### src/rtl/mod_74x_counter_pkg.sv
// Shared definitions for the multi-channel 74x-style counter.
// Holds the default geometry constants, the per-edge channel action type and
// the helper that fixes the action priority (clear > load > count > hold).
package mod_74x_counter_pkg;

    localparam int DEF_WIDTH    = 4;
    localparam int DEF_CHANNELS = 2;
    localparam int DEF_MODULUS  = 16;

    typedef enum logic [1:0] {
        ACT_HOLD  = 2'd0,
        ACT_COUNT = 2'd1,
        ACT_LOAD  = 2'd2,
        ACT_CLEAR = 2'd3
    } chan_act_e;

    // Resolve the per-edge action of one channel; earlier tests win.
    function automatic chan_act_e select_action(input logic sclr,
                                                input logic load,
                                                input logic en);
        chan_act_e act;
        if (sclr) begin
            act = ACT_CLEAR;
        end else if (load) begin
            act = ACT_LOAD;
        end else if (en) begin
            act = ACT_COUNT;
        end else begin
            act = ACT_HOLD;
        end
        return act;
    endfunction

endpackage

### src/rtl/mod_74x_counter_chan.sv
// One counter channel: modulo-MODULUS up/down counter with synchronous clear
// and parallel load, state updated on the falling clock edge, plus the
// combinational terminal-count output.
// Ports:
//   clk     - clock, falling edge active
//   clr_n   - asynchronous active-low clear
//   en_eff  - effective count enable (already includes any cascade term)
//   up      - direction, 1 = up, 0 = down
//   sclr    - synchronous clear
//   load    - synchronous parallel load of d
//   d       - load data
//   q       - current count
//   tc      - terminal count (combinational)
module mod_74x_counter_chan
    import mod_74x_counter_pkg::*;
#(
    parameter int WIDTH   = DEF_WIDTH,
    parameter int MODULUS = DEF_MODULUS
) (
    input  logic             clk,
    input  logic             clr_n,
    input  logic             en_eff,
    input  logic             up,
    input  logic             sclr,
    input  logic             load,
    input  logic [WIDTH-1:0] d,
    output logic [WIDTH-1:0] q,
    output logic             tc
);

    localparam logic [WIDTH-1:0] MAX_VAL  = WIDTH'(MODULUS - 1);
    localparam logic [WIDTH-1:0] ZERO_VAL = {WIDTH{1'b0}};
    localparam logic [WIDTH-1:0] ONE_VAL  = WIDTH'(1);

    chan_act_e        act_s;
    logic [WIDTH-1:0] q_d;
    logic [WIDTH-1:0] q_q;

    // Next-count selection. Counting up wraps from any value at or above
    // MAX_VAL, so out-of-range loaded values return to 0; counting down from
    // such a value simply decrements.
    always_comb begin
        act_s = select_action(sclr, load, en_eff);
        q_d   = q_q;
        case (act_s)
            ACT_CLEAR: q_d = ZERO_VAL;
            ACT_LOAD:  q_d = d;
            ACT_COUNT: begin
                if (up) begin
                    if (q_q >= MAX_VAL) begin
                        q_d = ZERO_VAL;
                    end else begin
                        q_d = q_q + ONE_VAL;
                    end
                end else begin
                    if (q_q == ZERO_VAL) begin
                        q_d = MAX_VAL;
                    end else begin
                        q_d = q_q - ONE_VAL;
                    end
                end
            end
            ACT_HOLD:  q_d = q_q;
            default:   q_d = q_q;
        endcase
    end

    // Count register, falling-edge clocked with asynchronous clear.
    always_ff @(negedge clk or negedge clr_n) begin
        if (!clr_n) begin
            q_q <= ZERO_VAL;
        end else begin
            q_q <= q_d;
        end
    end

    assign q  = q_q;
    // Terminal count is deliberately unregistered so a cascaded neighbour
    // sees it in the same cycle.
    assign tc = en_eff & (up ? (q_q == MAX_VAL) : (q_q == ZERO_VAL));

endmodule

### src/rtl/mod_74x_multi_counter.sv
// Multi-channel 74x-style counter: CHANNELS independent (or cascaded)
// modulo-MODULUS up/down counters, all clocked on the falling edge of CLK.
// Ports:
//   CLK   - clock, falling edge active; rising edges are ignored
//   CLR_N - asynchronous active-low clear of every channel
//   EN    - per-channel count enable
//   UP    - per-channel direction, 1 = up
//   SCLR  - per-channel synchronous clear
//   LOAD  - per-channel synchronous parallel load
//   D     - load data, channel i at [i*WIDTH +: WIDTH]
//   Q     - counts, same packing as D
//   TC    - per-channel terminal count (combinational)
module mod_74x_multi_counter
    import mod_74x_counter_pkg::*;
#(
    parameter int WIDTH    = DEF_WIDTH,
    parameter int CHANNELS = DEF_CHANNELS,
    parameter int MODULUS  = DEF_MODULUS,
    parameter int CASCADE  = 0
) (
    input  logic                      CLK,
    input  logic                      CLR_N,
    input  logic [CHANNELS-1:0]       EN,
    input  logic [CHANNELS-1:0]       UP,
    input  logic [CHANNELS-1:0]       SCLR,
    input  logic [CHANNELS-1:0]       LOAD,
    input  logic [CHANNELS*WIDTH-1:0] D,
    output logic [CHANNELS*WIDTH-1:0] Q,
    output logic [CHANNELS-1:0]       TC
);

    for (genvar i = 0; i < CHANNELS; i++) begin : g_chan
        logic en_eff_s;
        logic tc_s;

        // In cascade mode a channel only counts when its lower neighbour is
        // at terminal count; the per-channel tc_s keeps the chain acyclic.
        if ((CASCADE != 0) && (i > 0)) begin : g_casc
            assign en_eff_s = EN[i] & g_chan[i-1].tc_s;
        end else begin : g_flat
            assign en_eff_s = EN[i];
        end

        mod_74x_counter_chan #(
            .WIDTH   (WIDTH),
            .MODULUS (MODULUS)
        ) u_chan (
            .clk    (CLK),
            .clr_n  (CLR_N),
            .en_eff (en_eff_s),
            .up     (UP[i]),
            .sclr   (SCLR[i]),
            .load   (LOAD[i]),
            .d      (D[i*WIDTH +: WIDTH]),
            .q      (Q[i*WIDTH +: WIDTH]),
            .tc     (tc_s)
        );

        assign TC[i] = tc_s;
    end

endmodule

### config.mk
export PLATFORM = ihp-sg13g2
export DESIGN_NAME = mod_74x_multi_counter
export DESIGN_NICKNAME = d
export VERILOG_FILES = /design/src/rtl/mod_74x_counter_pkg.sv /design/src/rtl/mod_74x_counter_chan.sv /design/src/rtl/mod_74x_multi_counter.sv
export SDC_FILE = /design/constraint.sdc
export NUM_CORES = 1
export LEC_CHECK = 0
export ABC_AREA = 1
export BUFFER_PORTS_ARGS = -buffer_cell sg13g2_buf_2
export CAP_MARGIN = 5
export CORE_AREA = 25 25 88 91
export CTS_CLUSTER_DIAMETER = 100
export DETAILED_ROUTE_END_ITERATION = 10
export DIE_AREA = 0 0 113 116
export PLACE_DENSITY = 0.5
export SETUP_SLACK_MARGIN = 0.15
export SYNTH_ARGS = -nofsm -noshare
export SYNTH_HDL_FRONTEND = slang
export SYNTH_HIERARCHICAL = 1
export SYNTH_SLANG_ARGS = --single-unit
### constraint.sdc
create_clock -name CLK -period 0.8 [get_ports CLK]
set_input_delay 0.12 -clock CLK [delete_from_list [all_inputs] [get_ports CLK]]
set_output_delay 0.12 -clock CLK [all_outputs]
set_load 0.02 [all_outputs]
==> impl_metrics.tcl, run 1 <==
set metrics [dict create \
    timing_hold_violations_final 0 \
    setup.worst_path.start_class "flip-flop" \
    slew-limit-headroom 0.946 \
    synth_seq_area_share 0.360 \
    fp.dieArea_um2 13100 \
    max_cap_violations 0 \
    largest_reg_flops 8 \
    yosys.area.top_type_share 0.360 \
    crit_path_max_fanout 3 \
    flow.area_growth_from_synthesis_pct 114 \
    grt_max_degree 9 \
    vias_per_cell 4.69 \
    worst_slew_pin_slew_ns 0.135 \
    netlist_area_um2 1090 \
    core_area_um2 4010 \
    hpwlAfterDp_um 2540 \
    initial_antenna_violation_count 0 \
    finish.instance_area_um2 2320 \
    drt_wl_total_um 3200 \
    clock_latency_ns 0.19 \
    max-vdd-ir-drop_mv 4.84 \
    htree_levels 1 \
    yosys_register_bits 8 \
    worst_setup_path_end_kind "output port" \
    yosys-top-cells-area "sg13g2_dfrbpq_1 (36%), sg13g2_nand3_1 (13%), sg13g2_nand2_1 (11%), sg13g2_a21oi_1 (8.3%), sg13g2_inv_1 (7.0%)" \
    average_footprint_of_a_synthesized_cell_um2 11.8 \
    p_leak_nw 131 \
    violated_checks "negative setup slack" \
    start_util 0.271 \
    metal3RoutedLength_um 1110 \
    fillerInstances 229 \
    dr.first_iter.drc_count 63 \
    fanout_violations 0 \
    final_net_count 197 \
    grt_setup_unrepaired "yes" \
    final.setup.worst_slack_ns -0.579 \
    worstPathRequired_ns 0.68 \
    grt_first_pass_wirelength_um 4980 \
    globalRoute.totalOverflow 0 \
    die-height_um 116 \
    metal4WireLength_um 15 \
    placement.io_buffers 27 \
    power.density_nw_per_um2 606 \
    timing.final.setup_violations 18 \
    sinks_on_the_clock_net 8 \
    numCtsBuffers 3 \
    critical_path_class "reg -> out" \
    insertedDiodeCount 0 \
    post_synth_num_cell_types 14 \
    drt-metal2-wl_um 2080 \
    dr_total_vias 830 \
    routed.top_layer "Metal4" \
    worstPathArrival_ns 1.26 \
    mappedNetlistNets 110 \
    tritoncts "built" \
    drt_pre_antenna_iters 4 \
    final_core_util 0.580 \
    worst_setup_hold_path_clk_slew_ns 0.03 \
    cts_root_buf "sg13g2_buf_2" \
    post-synth-top-area-cell "sg13g2_dfrbpq_1" \
    first_global_vias 841 \
    outcome "finished with violations" \
    drive_gt1_frac 0.429 \
    remaining_design_rule_violation_count 0 \
    finalClockSkew_ns 0.00280 \
    floorplan.tapcells 0 \
    hold_class "reg -> reg" \
    multi_input_combinational_cell_area_um2 630 \
    synthesis.instances 92 \
    globalRouteTotalUtil 0.0344 \
    antenna_violating_nets_post_route 0 \
    chip_width_um 113 \
    register_area_um2 406 \
    report.final.slew_viol_count 0 \
    ctsHoldBuffers 0 \
    totalPowerFinal_mw 1.41 \
    rows 17 \
    ios 28 \
    yosysWarningCount 5 \
    max-clock-path-buffers 2 \
    wl_per_cell_um 18.1 \
    place_congestion 0.464 \
    detailed_place.area_um2 1630 \
]
==> report_power, final <==
part,switching (mW),internal [mW],total [mW]
clock,0.135,0.105,0.240
sequential,0.0288,0.603,0.632
combinational,0.199,0.337,0.536
==> cells in the mapped netlist <==
cell type / n
sg13g2_a21o_1: 2
sg13g2_a21oi_1: 10
sg13g2_a22oi_1: 6
sg13g2_buf_1: 2
sg13g2_dfrbpq_1: 8
sg13g2_inv_1: 14
sg13g2_inv_2: 2
sg13g2_nand2_1: 16
sg13g2_nand2_2: 2
sg13g2_nand3_1: 16
sg13g2_nor2_1: 4
sg13g2_nor2_2: 4
sg13g2_nor2b_1: 2
sg13g2_o21ai_1: 4
==> layer usage <==
metal | vias to the layer above | track usage
Metal3 | 6 | 0.0498
Metal1 | 481 | -
Metal5 | - | 0
Metal4 | 0 | 0
Metal2 | 343 | 0.0918
==> final timing paths <==
check,start,slack [ns],cells past startpoint,to
setup / recovery,g_chan[0].u_chan/q[0],-0.58,6,TC[0]
hold / removal,g_chan[1].u_chan/q[3],0.40,3,g_chan[1].u_chan/q[3]
setup reg to reg,g_chan[0].u_chan/q[0],-0.17,8,g_chan[0].u_chan/q[2]
hold reg to reg,g_chan[1].u_chan/q[3],0.40,3,g_chan[1].u_chan/q[3]
max in group asynchronous,CLR_N,0.19,1,g_chan[1].u_chan/q[3]
min in group asynchronous,CLR_N,0.58,1,g_chan[1].u_chan/q[1]
==> placed cells by master, fill, tap and decap left out <==
| cell type | Yosys | routed |
|---|---|---|
| sg13g2_nor2_2 | 4 | 6 |
| sg13g2_nand2_1 | 16 | 11 |
| sg13g2_nand2_2 | 2 | 7 |
| sg13g2_a21oi_1 | 10 | 9 |
| sg13g2_nand3_1 | 16 | 16 |
| sg13g2_buf_1 | 2 | 33 |
| sg13g2_nor2_1 | 4 | 2 |
| sg13g2_inv_8 | 0 | 2 |
| sg13g2_inv_2 | 2 | 2 |
| sg13g2_a22oi_1 | 6 | 6 |
| sg13g2_a21o_1 | 2 | 2 |
| sg13g2_buf_16 | 0 | 6 |
| sg13g2_a21oi_2 | 0 | 1 |
| sg13g2_nor2b_2 | 0 | 2 |
| sg13g2_buf_8 | 0 | 17 |
| sg13g2_inv_1 | 14 | 18 |
| sg13g2_dfrbpq_2 | 0 | 8 |
| sg13g2_o21ai_1 | 4 | 4 |
| sg13g2_buf_2 | 0 | 25 |
==> timing repair <==
action	4_1_cts	5_1_grt
setup buffers	9	6
endpoints found under the setup margin	18	18
gates resized for setup	38	15
pin swaps	14	13
==> area by class of cell <==
type | count | share of cell area
timing repair buffer | 78 | 0.479
multi-input combinational | 66 | 0.271
sequential | 8 | 0.175
inverter | 14 | 0.0453
clock inverter | 8 | 0.0187
clock buffer | 3 | 0.0117
==> kinds of logic after synthesis <==
kind of cell	after synthesis	share of synthesized area
AO/OA/AOI/OAI	22	0.200
AND/OR/NAND/NOR	44	0.343
flip-flops	8	0.360
buffers and inverters	18	0.0967
==> worst max-delay path: stages, from the launching register on <==
cell,delay (ns)
sg13g2_dfrbpq_2,0.21
sg13g2_nand2_2,0.07
sg13g2_nor2_2,0.06
sg13g2_nand2_2,0.06
sg13g2_a21o_1,0.11
sg13g2_a21oi_1,0.06
sg13g2_buf_2,0.11
==> metrics by stage <==
stage,worst slack [ns],setup TNS [ns],std cells,hold WS (ns)
finish,-0.579,-4.64,177,0.395
global route,-0.636,-5.51,177,0.418
CTS,-0.562,-4.44,171,0.398
detailed placement,-0.377,-4.18,153,0.350
global placement,-0.369,-4.07,153,0.355
floorplan,-0.390,-2.04,92,0.335
Note: power is estimated with default switching activity, not from simulation.
==> run 2: changes to the inputs <==
--- a/config.mk
+++ b/config.mk
@@ -13,6 +13,7 @@
 export DETAILED_ROUTE_END_ITERATION = 10
 export DIE_AREA = 0 0 113 116
 export PLACE_DENSITY = 0.5
+export RECOVER_POWER = 25
 export SETUP_SLACK_MARGIN = 0.15
 export SYNTH_ARGS = -nofsm -noshare
 export SYNTH_HDL_FRONTEND = slang
==> impl_metrics.tcl, run 2 (same netlist as run 1, synthesis figures left out) <==
set metrics [dict create \
    antenna_violating_nets_post_route 0 \
    timing.setup.tns_ns -4.64 \
    worst_setup_path_end_kind "output port" \
    globalRoute.totalOverflow 0 \
    power.density_nw_per_um2 606 \
    hold_class "reg -> reg" \
    placement.io_buffers 27 \
    fp.dieArea_um2 13100 \
    finalClockSkew_ns 0.00286 \
    largest_reg_flops 8 \
    worstPathRequired_ns 0.68 \
    start_util 0.271 \
    outcome "finished with violations" \
    max_cap_violations 0 \
    worstPathArrival_ns 1.26 \
    fanout_violations 0 \
    rows 17 \
    setup.worst_path.start_class "flip-flop" \
    core_area_um2 4010 \
    clock_latency_ns 0.19 \
    initial_antenna_violation_count 0 \
    placement.setup.worst_slack_ns -0.377 \
    chip_width_um 113 \
    p_leak_nw 131 \
    final_core_util 0.579 \
    report.final.slew_viol_count 0 \
    drive_gt1_frac 0.424 \
    fillerInstances 228 \
    grt_max_degree 9 \
    cts_root_buf "sg13g2_buf_2" \
    globalRouteTotalUtil 0.0344 \
    place_inst 153 \
    insertedDiodeCount 0 \
    hpwlAfterDp_um 2540 \
    crit_path_max_fanout 3 \
    violated_checks "negative setup slack" \
    floorplan.tapcells 0 \
    drt_wl_total_um 3200 \
    totalPowerFinal_mw 1.41 \
    sinks_on_the_clock_net 8 \
    worst_setup_hold_path_clk_slew_ns 0.03 \
    final_net_count 197 \
    max-clock-path-buffers 2 \
    mostFrequentLayoutCells "sg13g2_buf_1 (34), sg13g2_buf_2 (24), sg13g2_inv_1 (18)" \
    final.setup.worst_slack_ns -0.579 \
    tritoncts "built" \
    drt_pre_antenna_iters 4 \
    ios 28 \
    dr_total_vias 827 \
    flow.area_growth_from_synthesis_pct 113 \
    grt_setup_unrepaired "yes" \
    htree_levels 1 \
    slew-limit-headroom 0.915 \
    timing_hold_violations_final 0 \
    numCtsBuffers 3 \
    timing.final.setup_violations 18 \
    critical_path_class "reg -> out" \
    post_layout_nonfiller_instances 177 \
    remaining_design_rule_violation_count 0 \
    die-height_um 116 \
    final_common_cell "sg13g2_buf_1" \
    place_congestion 0.464 \
    vias_per_cell 4.67 \
    first_global_vias 841 \
    wl_per_cell_um 18.1 \
    worst_slew_pin_slew_ns 0.213 \
    max-vdd-ir-drop_mv 4.49 \
    grt_first_pass_wirelength_um 4980 \
    dr.first_iter.drc_count 63 \
]
[run 2: through the flow]
step	hold WS (ns)	area (um2)
after global routing	0.418	2320
final	0.395	2320
after detailed placement	0.350	1630
after CTS	0.398	2140
after global placement	0.355	1630
after floorplan	0.335	1140
[run 2: area by class of cell]
| class | instances | area [um2] | area share |
|---|---|---|---|
| Multi-Input combinational cell | 66 | 630 | 0.271 |
| Inverter | 14 | 105 | 0.0453 |
| Timing Repair Buffer | 78 | 1110 | 0.478 |
| Clock inverter | 8 | 43.5 | 0.0188 |
| Sequential cell | 8 | 406 | 0.175 |
| Clock buffer | 3 | 27.2 | 0.0117 |
[run 2: worst max-delay path, stage by stage (launching register included)]
cell and delay, ns:
sg13g2_dfrbpq_2 0.21, sg13g2_nand2_2 0.07, sg13g2_nor2_2 0.06, sg13g2_nand2_2 0.06
sg13g2_a21o_1 0.11, sg13g2_a21oi_1 0.06, sg13g2_buf_2 0.11
[run 2: power by group]
| group | switching (mW) | internal (mW) | total (mW) |
|---|---|---|---|
| Clock | 0.135 | 0.105 | 0.240 |
| Combinational | 0.199 | 0.337 | 0.536 |
| Sequential | 0.0287 | 0.603 | 0.632 |
| Total | 0.362 | 1.05 | 1.41 |
[run 2: final timing paths]
kind | startpoint | end | slack (ns) | cells after the start
worst min register to register | g_chan[1].u_chan/q[3] | g_chan[1].u_chan/q[3] | 0.40 | 3
max in group asynchronous | CLR_N | g_chan[1].u_chan/q[3] | 0.10 | 1
worst min-delay path | g_chan[1].u_chan/q[3] | g_chan[1].u_chan/q[3] | 0.40 | 3
min in group asynchronous | CLR_N | g_chan[1].u_chan/q[1] | 0.67 | 1
worst max-delay path | g_chan[0].u_chan/q[0] | TC[0] | -0.58 | 6
worst max register to register | g_chan[0].u_chan/q[0] | g_chan[0].u_chan/q[2] | -0.17 | 8
[run 2: layer usage]
metal   wire (um)  global-route usage  vias to the layer above
Metal1          -                   -                      481
Metal2       2080              0.0918                      340
Metal3       1110              0.0498                        6
Metal4         15                   0                        0
Metal5          0                   0                        -
[run 2: repair_timing]
action                                  4_1_cts  5_1_grt
gates resized for setup                      38       15
hold buffers                                  0        0
setup buffers                                 9        6
endpoints found under the setup margin       18       18
pin swaps                                    14       13
==> run 3: changes to the inputs <==
--- a/config.mk
+++ b/config.mk
@@ -6,13 +6,13 @@
 export NUM_CORES = 1
 export LEC_CHECK = 0
 export ABC_AREA = 1
-export BUFFER_PORTS_ARGS = -buffer_cell sg13g2_buf_2
 export CAP_MARGIN = 5
 export CORE_AREA = 25 25 88 91
 export CTS_CLUSTER_DIAMETER = 100
 export DETAILED_ROUTE_END_ITERATION = 10
 export DIE_AREA = 0 0 113 116
-export PLACE_DENSITY = 0.5
+export DONT_BUFFER_PORTS = 1
+export PLACE_DENSITY = 0.41
 export RECOVER_POWER = 25
 export SETUP_SLACK_MARGIN = 0.15
 export SYNTH_ARGS = -nofsm -noshare
==> impl_metrics.tcl, run 3 (same netlist as run 1, synthesis figures left out) <==
set metrics [dict create \
    final_net_count 173 \
    numCtsBuffers 3 \
    grt_first_pass_wirelength_um 4950 \
    place_inst 126 \
    final_common_cell "sg13g2_buf_1" \
    p_leak_nw 146 \
    max-clock-path-buffers 2 \
    wl_per_cell_um 21.2 \
    finalClockSkew_ns 0.00902 \
    start_util 0.271 \
    fillerInstances 262 \
    remaining_design_rule_violation_count 0 \
    drive_gt1_frac 0.366 \
    insertedDiodeCount 0 \
    post_layout_nonfiller_instances 153 \
    floorplan.tapcells 0 \
    final.setup.worst_slack_ns -0.563 \
    placement.setup.worst_slack_ns -0.371 \
    max_cap_violations 0 \
    drt_wl_total_um 3250 \
    htree_levels 1 \
    timing_hold_violations_final 0 \
    tritoncts "built" \
    worstPathArrival_ns 1.24 \
    clkPwrFrac 0.188 \
    outcome "finished with violations" \
    flow.area_growth_from_synthesis_pct 71.3 \
    worst_slew_pin_slew_ns 0.148 \
    dr.first_iter.drc_count 21 \
    dr_total_vias 791 \
    power.switching_mw 0.350 \
    rows 17 \
    first_global_vias 785 \
    globalRoute.totalOverflow 0 \
    report.final.slew_viol_count 0 \
    worst_setup_hold_path_clk_slew_ns 0.03 \
    antenna_violating_nets_post_route 0 \
    globalRouteTotalUtil 0.0343 \
    max-vdd-ir-drop_mv 4.25 \
    power.share.switching 0.270 \
    internal-power_mw 0.947 \
    timing.final.setup_violations 16 \
    vias_per_cell 5.17 \
    grt_max_degree 9 \
    hpwlAfterDp_um 2450 \
    detailed_place.area_um2 1380 \
    chip_width_um 113 \
    critical_path_class "reg -> out" \
    mostFrequentLayoutCells "sg13g2_buf_1 (34), sg13g2_inv_1 (18), sg13g2_nand3_1 (16)" \
    worstPathRequired_ns 0.68 \
    fp.dieArea_um2 13100 \
    slew-limit-headroom 0.941 \
    die-height_um 116 \
    sinks_on_the_clock_net 8 \
    largest_reg_flops 8 \
    placement.io_buffers 0 \
    multi_input_combinational_cell_area_um2 653 \
    cts_root_buf "sg13g2_buf_2" \
    ios 28 \
    crit_path_max_fanout 4 \
    logic_pwr_share 0.322 \
    grt_setup_unrepaired "yes" \
    initial_antenna_violation_count 0 \
    violated_checks "negative setup slack" \
    clock_latency_ns 0.19 \
    fanout_violations 0 \
    setup.worst_path.start_class "flip-flop" \
    drt_pre_antenna_iters 4 \
    finish.instance_area_um2 1870 \
    place_congestion 0.478 \
    power.density_nw_per_um2 695 \
    register_area_um2 406 \
    share_seq_of_total_power 0.490 \
    hold_class "reg -> reg" \
    core_area_um2 4010 \
    worst_setup_path_end_kind "output port" \
]
## run 3: cell count changes in the layout (fill, tap and decap cells not counted)
cell / delta
sg13g2_buf_2: -12
sg13g2_buf_8: -9
sg13g2_buf_16: -4
sg13g2_a21oi_1: -3
sg13g2_a21oi_2: +3
sg13g2_inv_2: -2
sg13g2_inv_4: +2
sg13g2_nand2_1: -2
sg13g2_nand2_2: +2
sg13g2_buf_4: +1
## run 3: power by group through the flow
stage / clock [mW] / sequential [mW] / combinational, mW
detailed placement: 0.0518 / 0.636 / 0.246
CTS: 0.244 / 0.634 / 0.338
global route: 0.283 / 0.639 / 0.458
global placement: 0.0518 / 0.635 / 0.246
finish: 0.244 / 0.635 / 0.418
floorplan: 0.0518 / 0.663 / 0.122
## run 3: timing repair
action | CTS | global route
setup endpoints to repair | 18 | 18
resized for setup | 34 | 14
pin swaps | 14 | 9
hold endpoints to repair | 0 | 0
setup buffers | 7 | 11
gates cloned | 0 | 0
hold buffers | 0 | 0
## run 3: final timing paths
kind / slack (ns) / startpoint / end / cells after the start
min: 0.41 / g_chan[0].u_chan/q[0] / g_chan[0].u_chan/q[0] / 3
max: -0.56 / g_chan[1].u_chan/q[0] / TC[1] / 6
min in group asynchronous: 0.42 / CLR_N / g_chan[0].u_chan/q[3] / 0
max in group asynchronous: 0.35 / CLR_N / g_chan[0].u_chan/q[2] / 0
min reg2reg: 0.41 / g_chan[0].u_chan/q[0] / g_chan[0].u_chan/q[0] / 3
max reg2reg: -0.13 / g_chan[0].u_chan/q[1] / g_chan[0].u_chan/q[2] / 7
## run 3: layout make-up
type | instances | area share
flip-flops and latches | 8 | 0.218
inverters | 14 | 0.0603
multi-input cells | 66 | 0.350
repair buffers | 54 | 0.334
clock buffers | 3 | 0.0146
clock inverters | 8 | 0.0233
## run 3: routing by layer
layer,wire length (um),vias to the layer above,track usage,share of wire
Metal4,5,0,0,0.0015
Metal1,-,437,-,-
Metal2,1860,350,0.0784,0.57
Metal5,0,-,0,0
Metal3,1390,4,0.0602,0.43
## run 3: stage by stage
step / hold WS (ns) / setup TNS, ns / total power, mW / utilization
final: 0.410 / -3.75 / 1.30 / 0.465
after floorplan: 0.335 / -2.04 / 0.837 / -
after CTS: 0.410 / -3.55 / 1.22 / 0.418
after global routing: 0.403 / -4.59 / 1.38 / 0.465
after detailed placement: 0.344 / -3.21 / 0.934 / 0.345
after global placement: 0.340 / -3.21 / 0.933 / 0.345
## run 3: critical path, stage by stage, from the launching register on
cell	delay, ns
sg13g2_dfrbpq_2	0.20
sg13g2_nand2_2	0.06
sg13g2_nor2_2	0.06
sg13g2_nand2_2	0.05
sg13g2_a21o_1	0.12
sg13g2_a21oi_2	0.08
sg13g2_buf_8	0.09
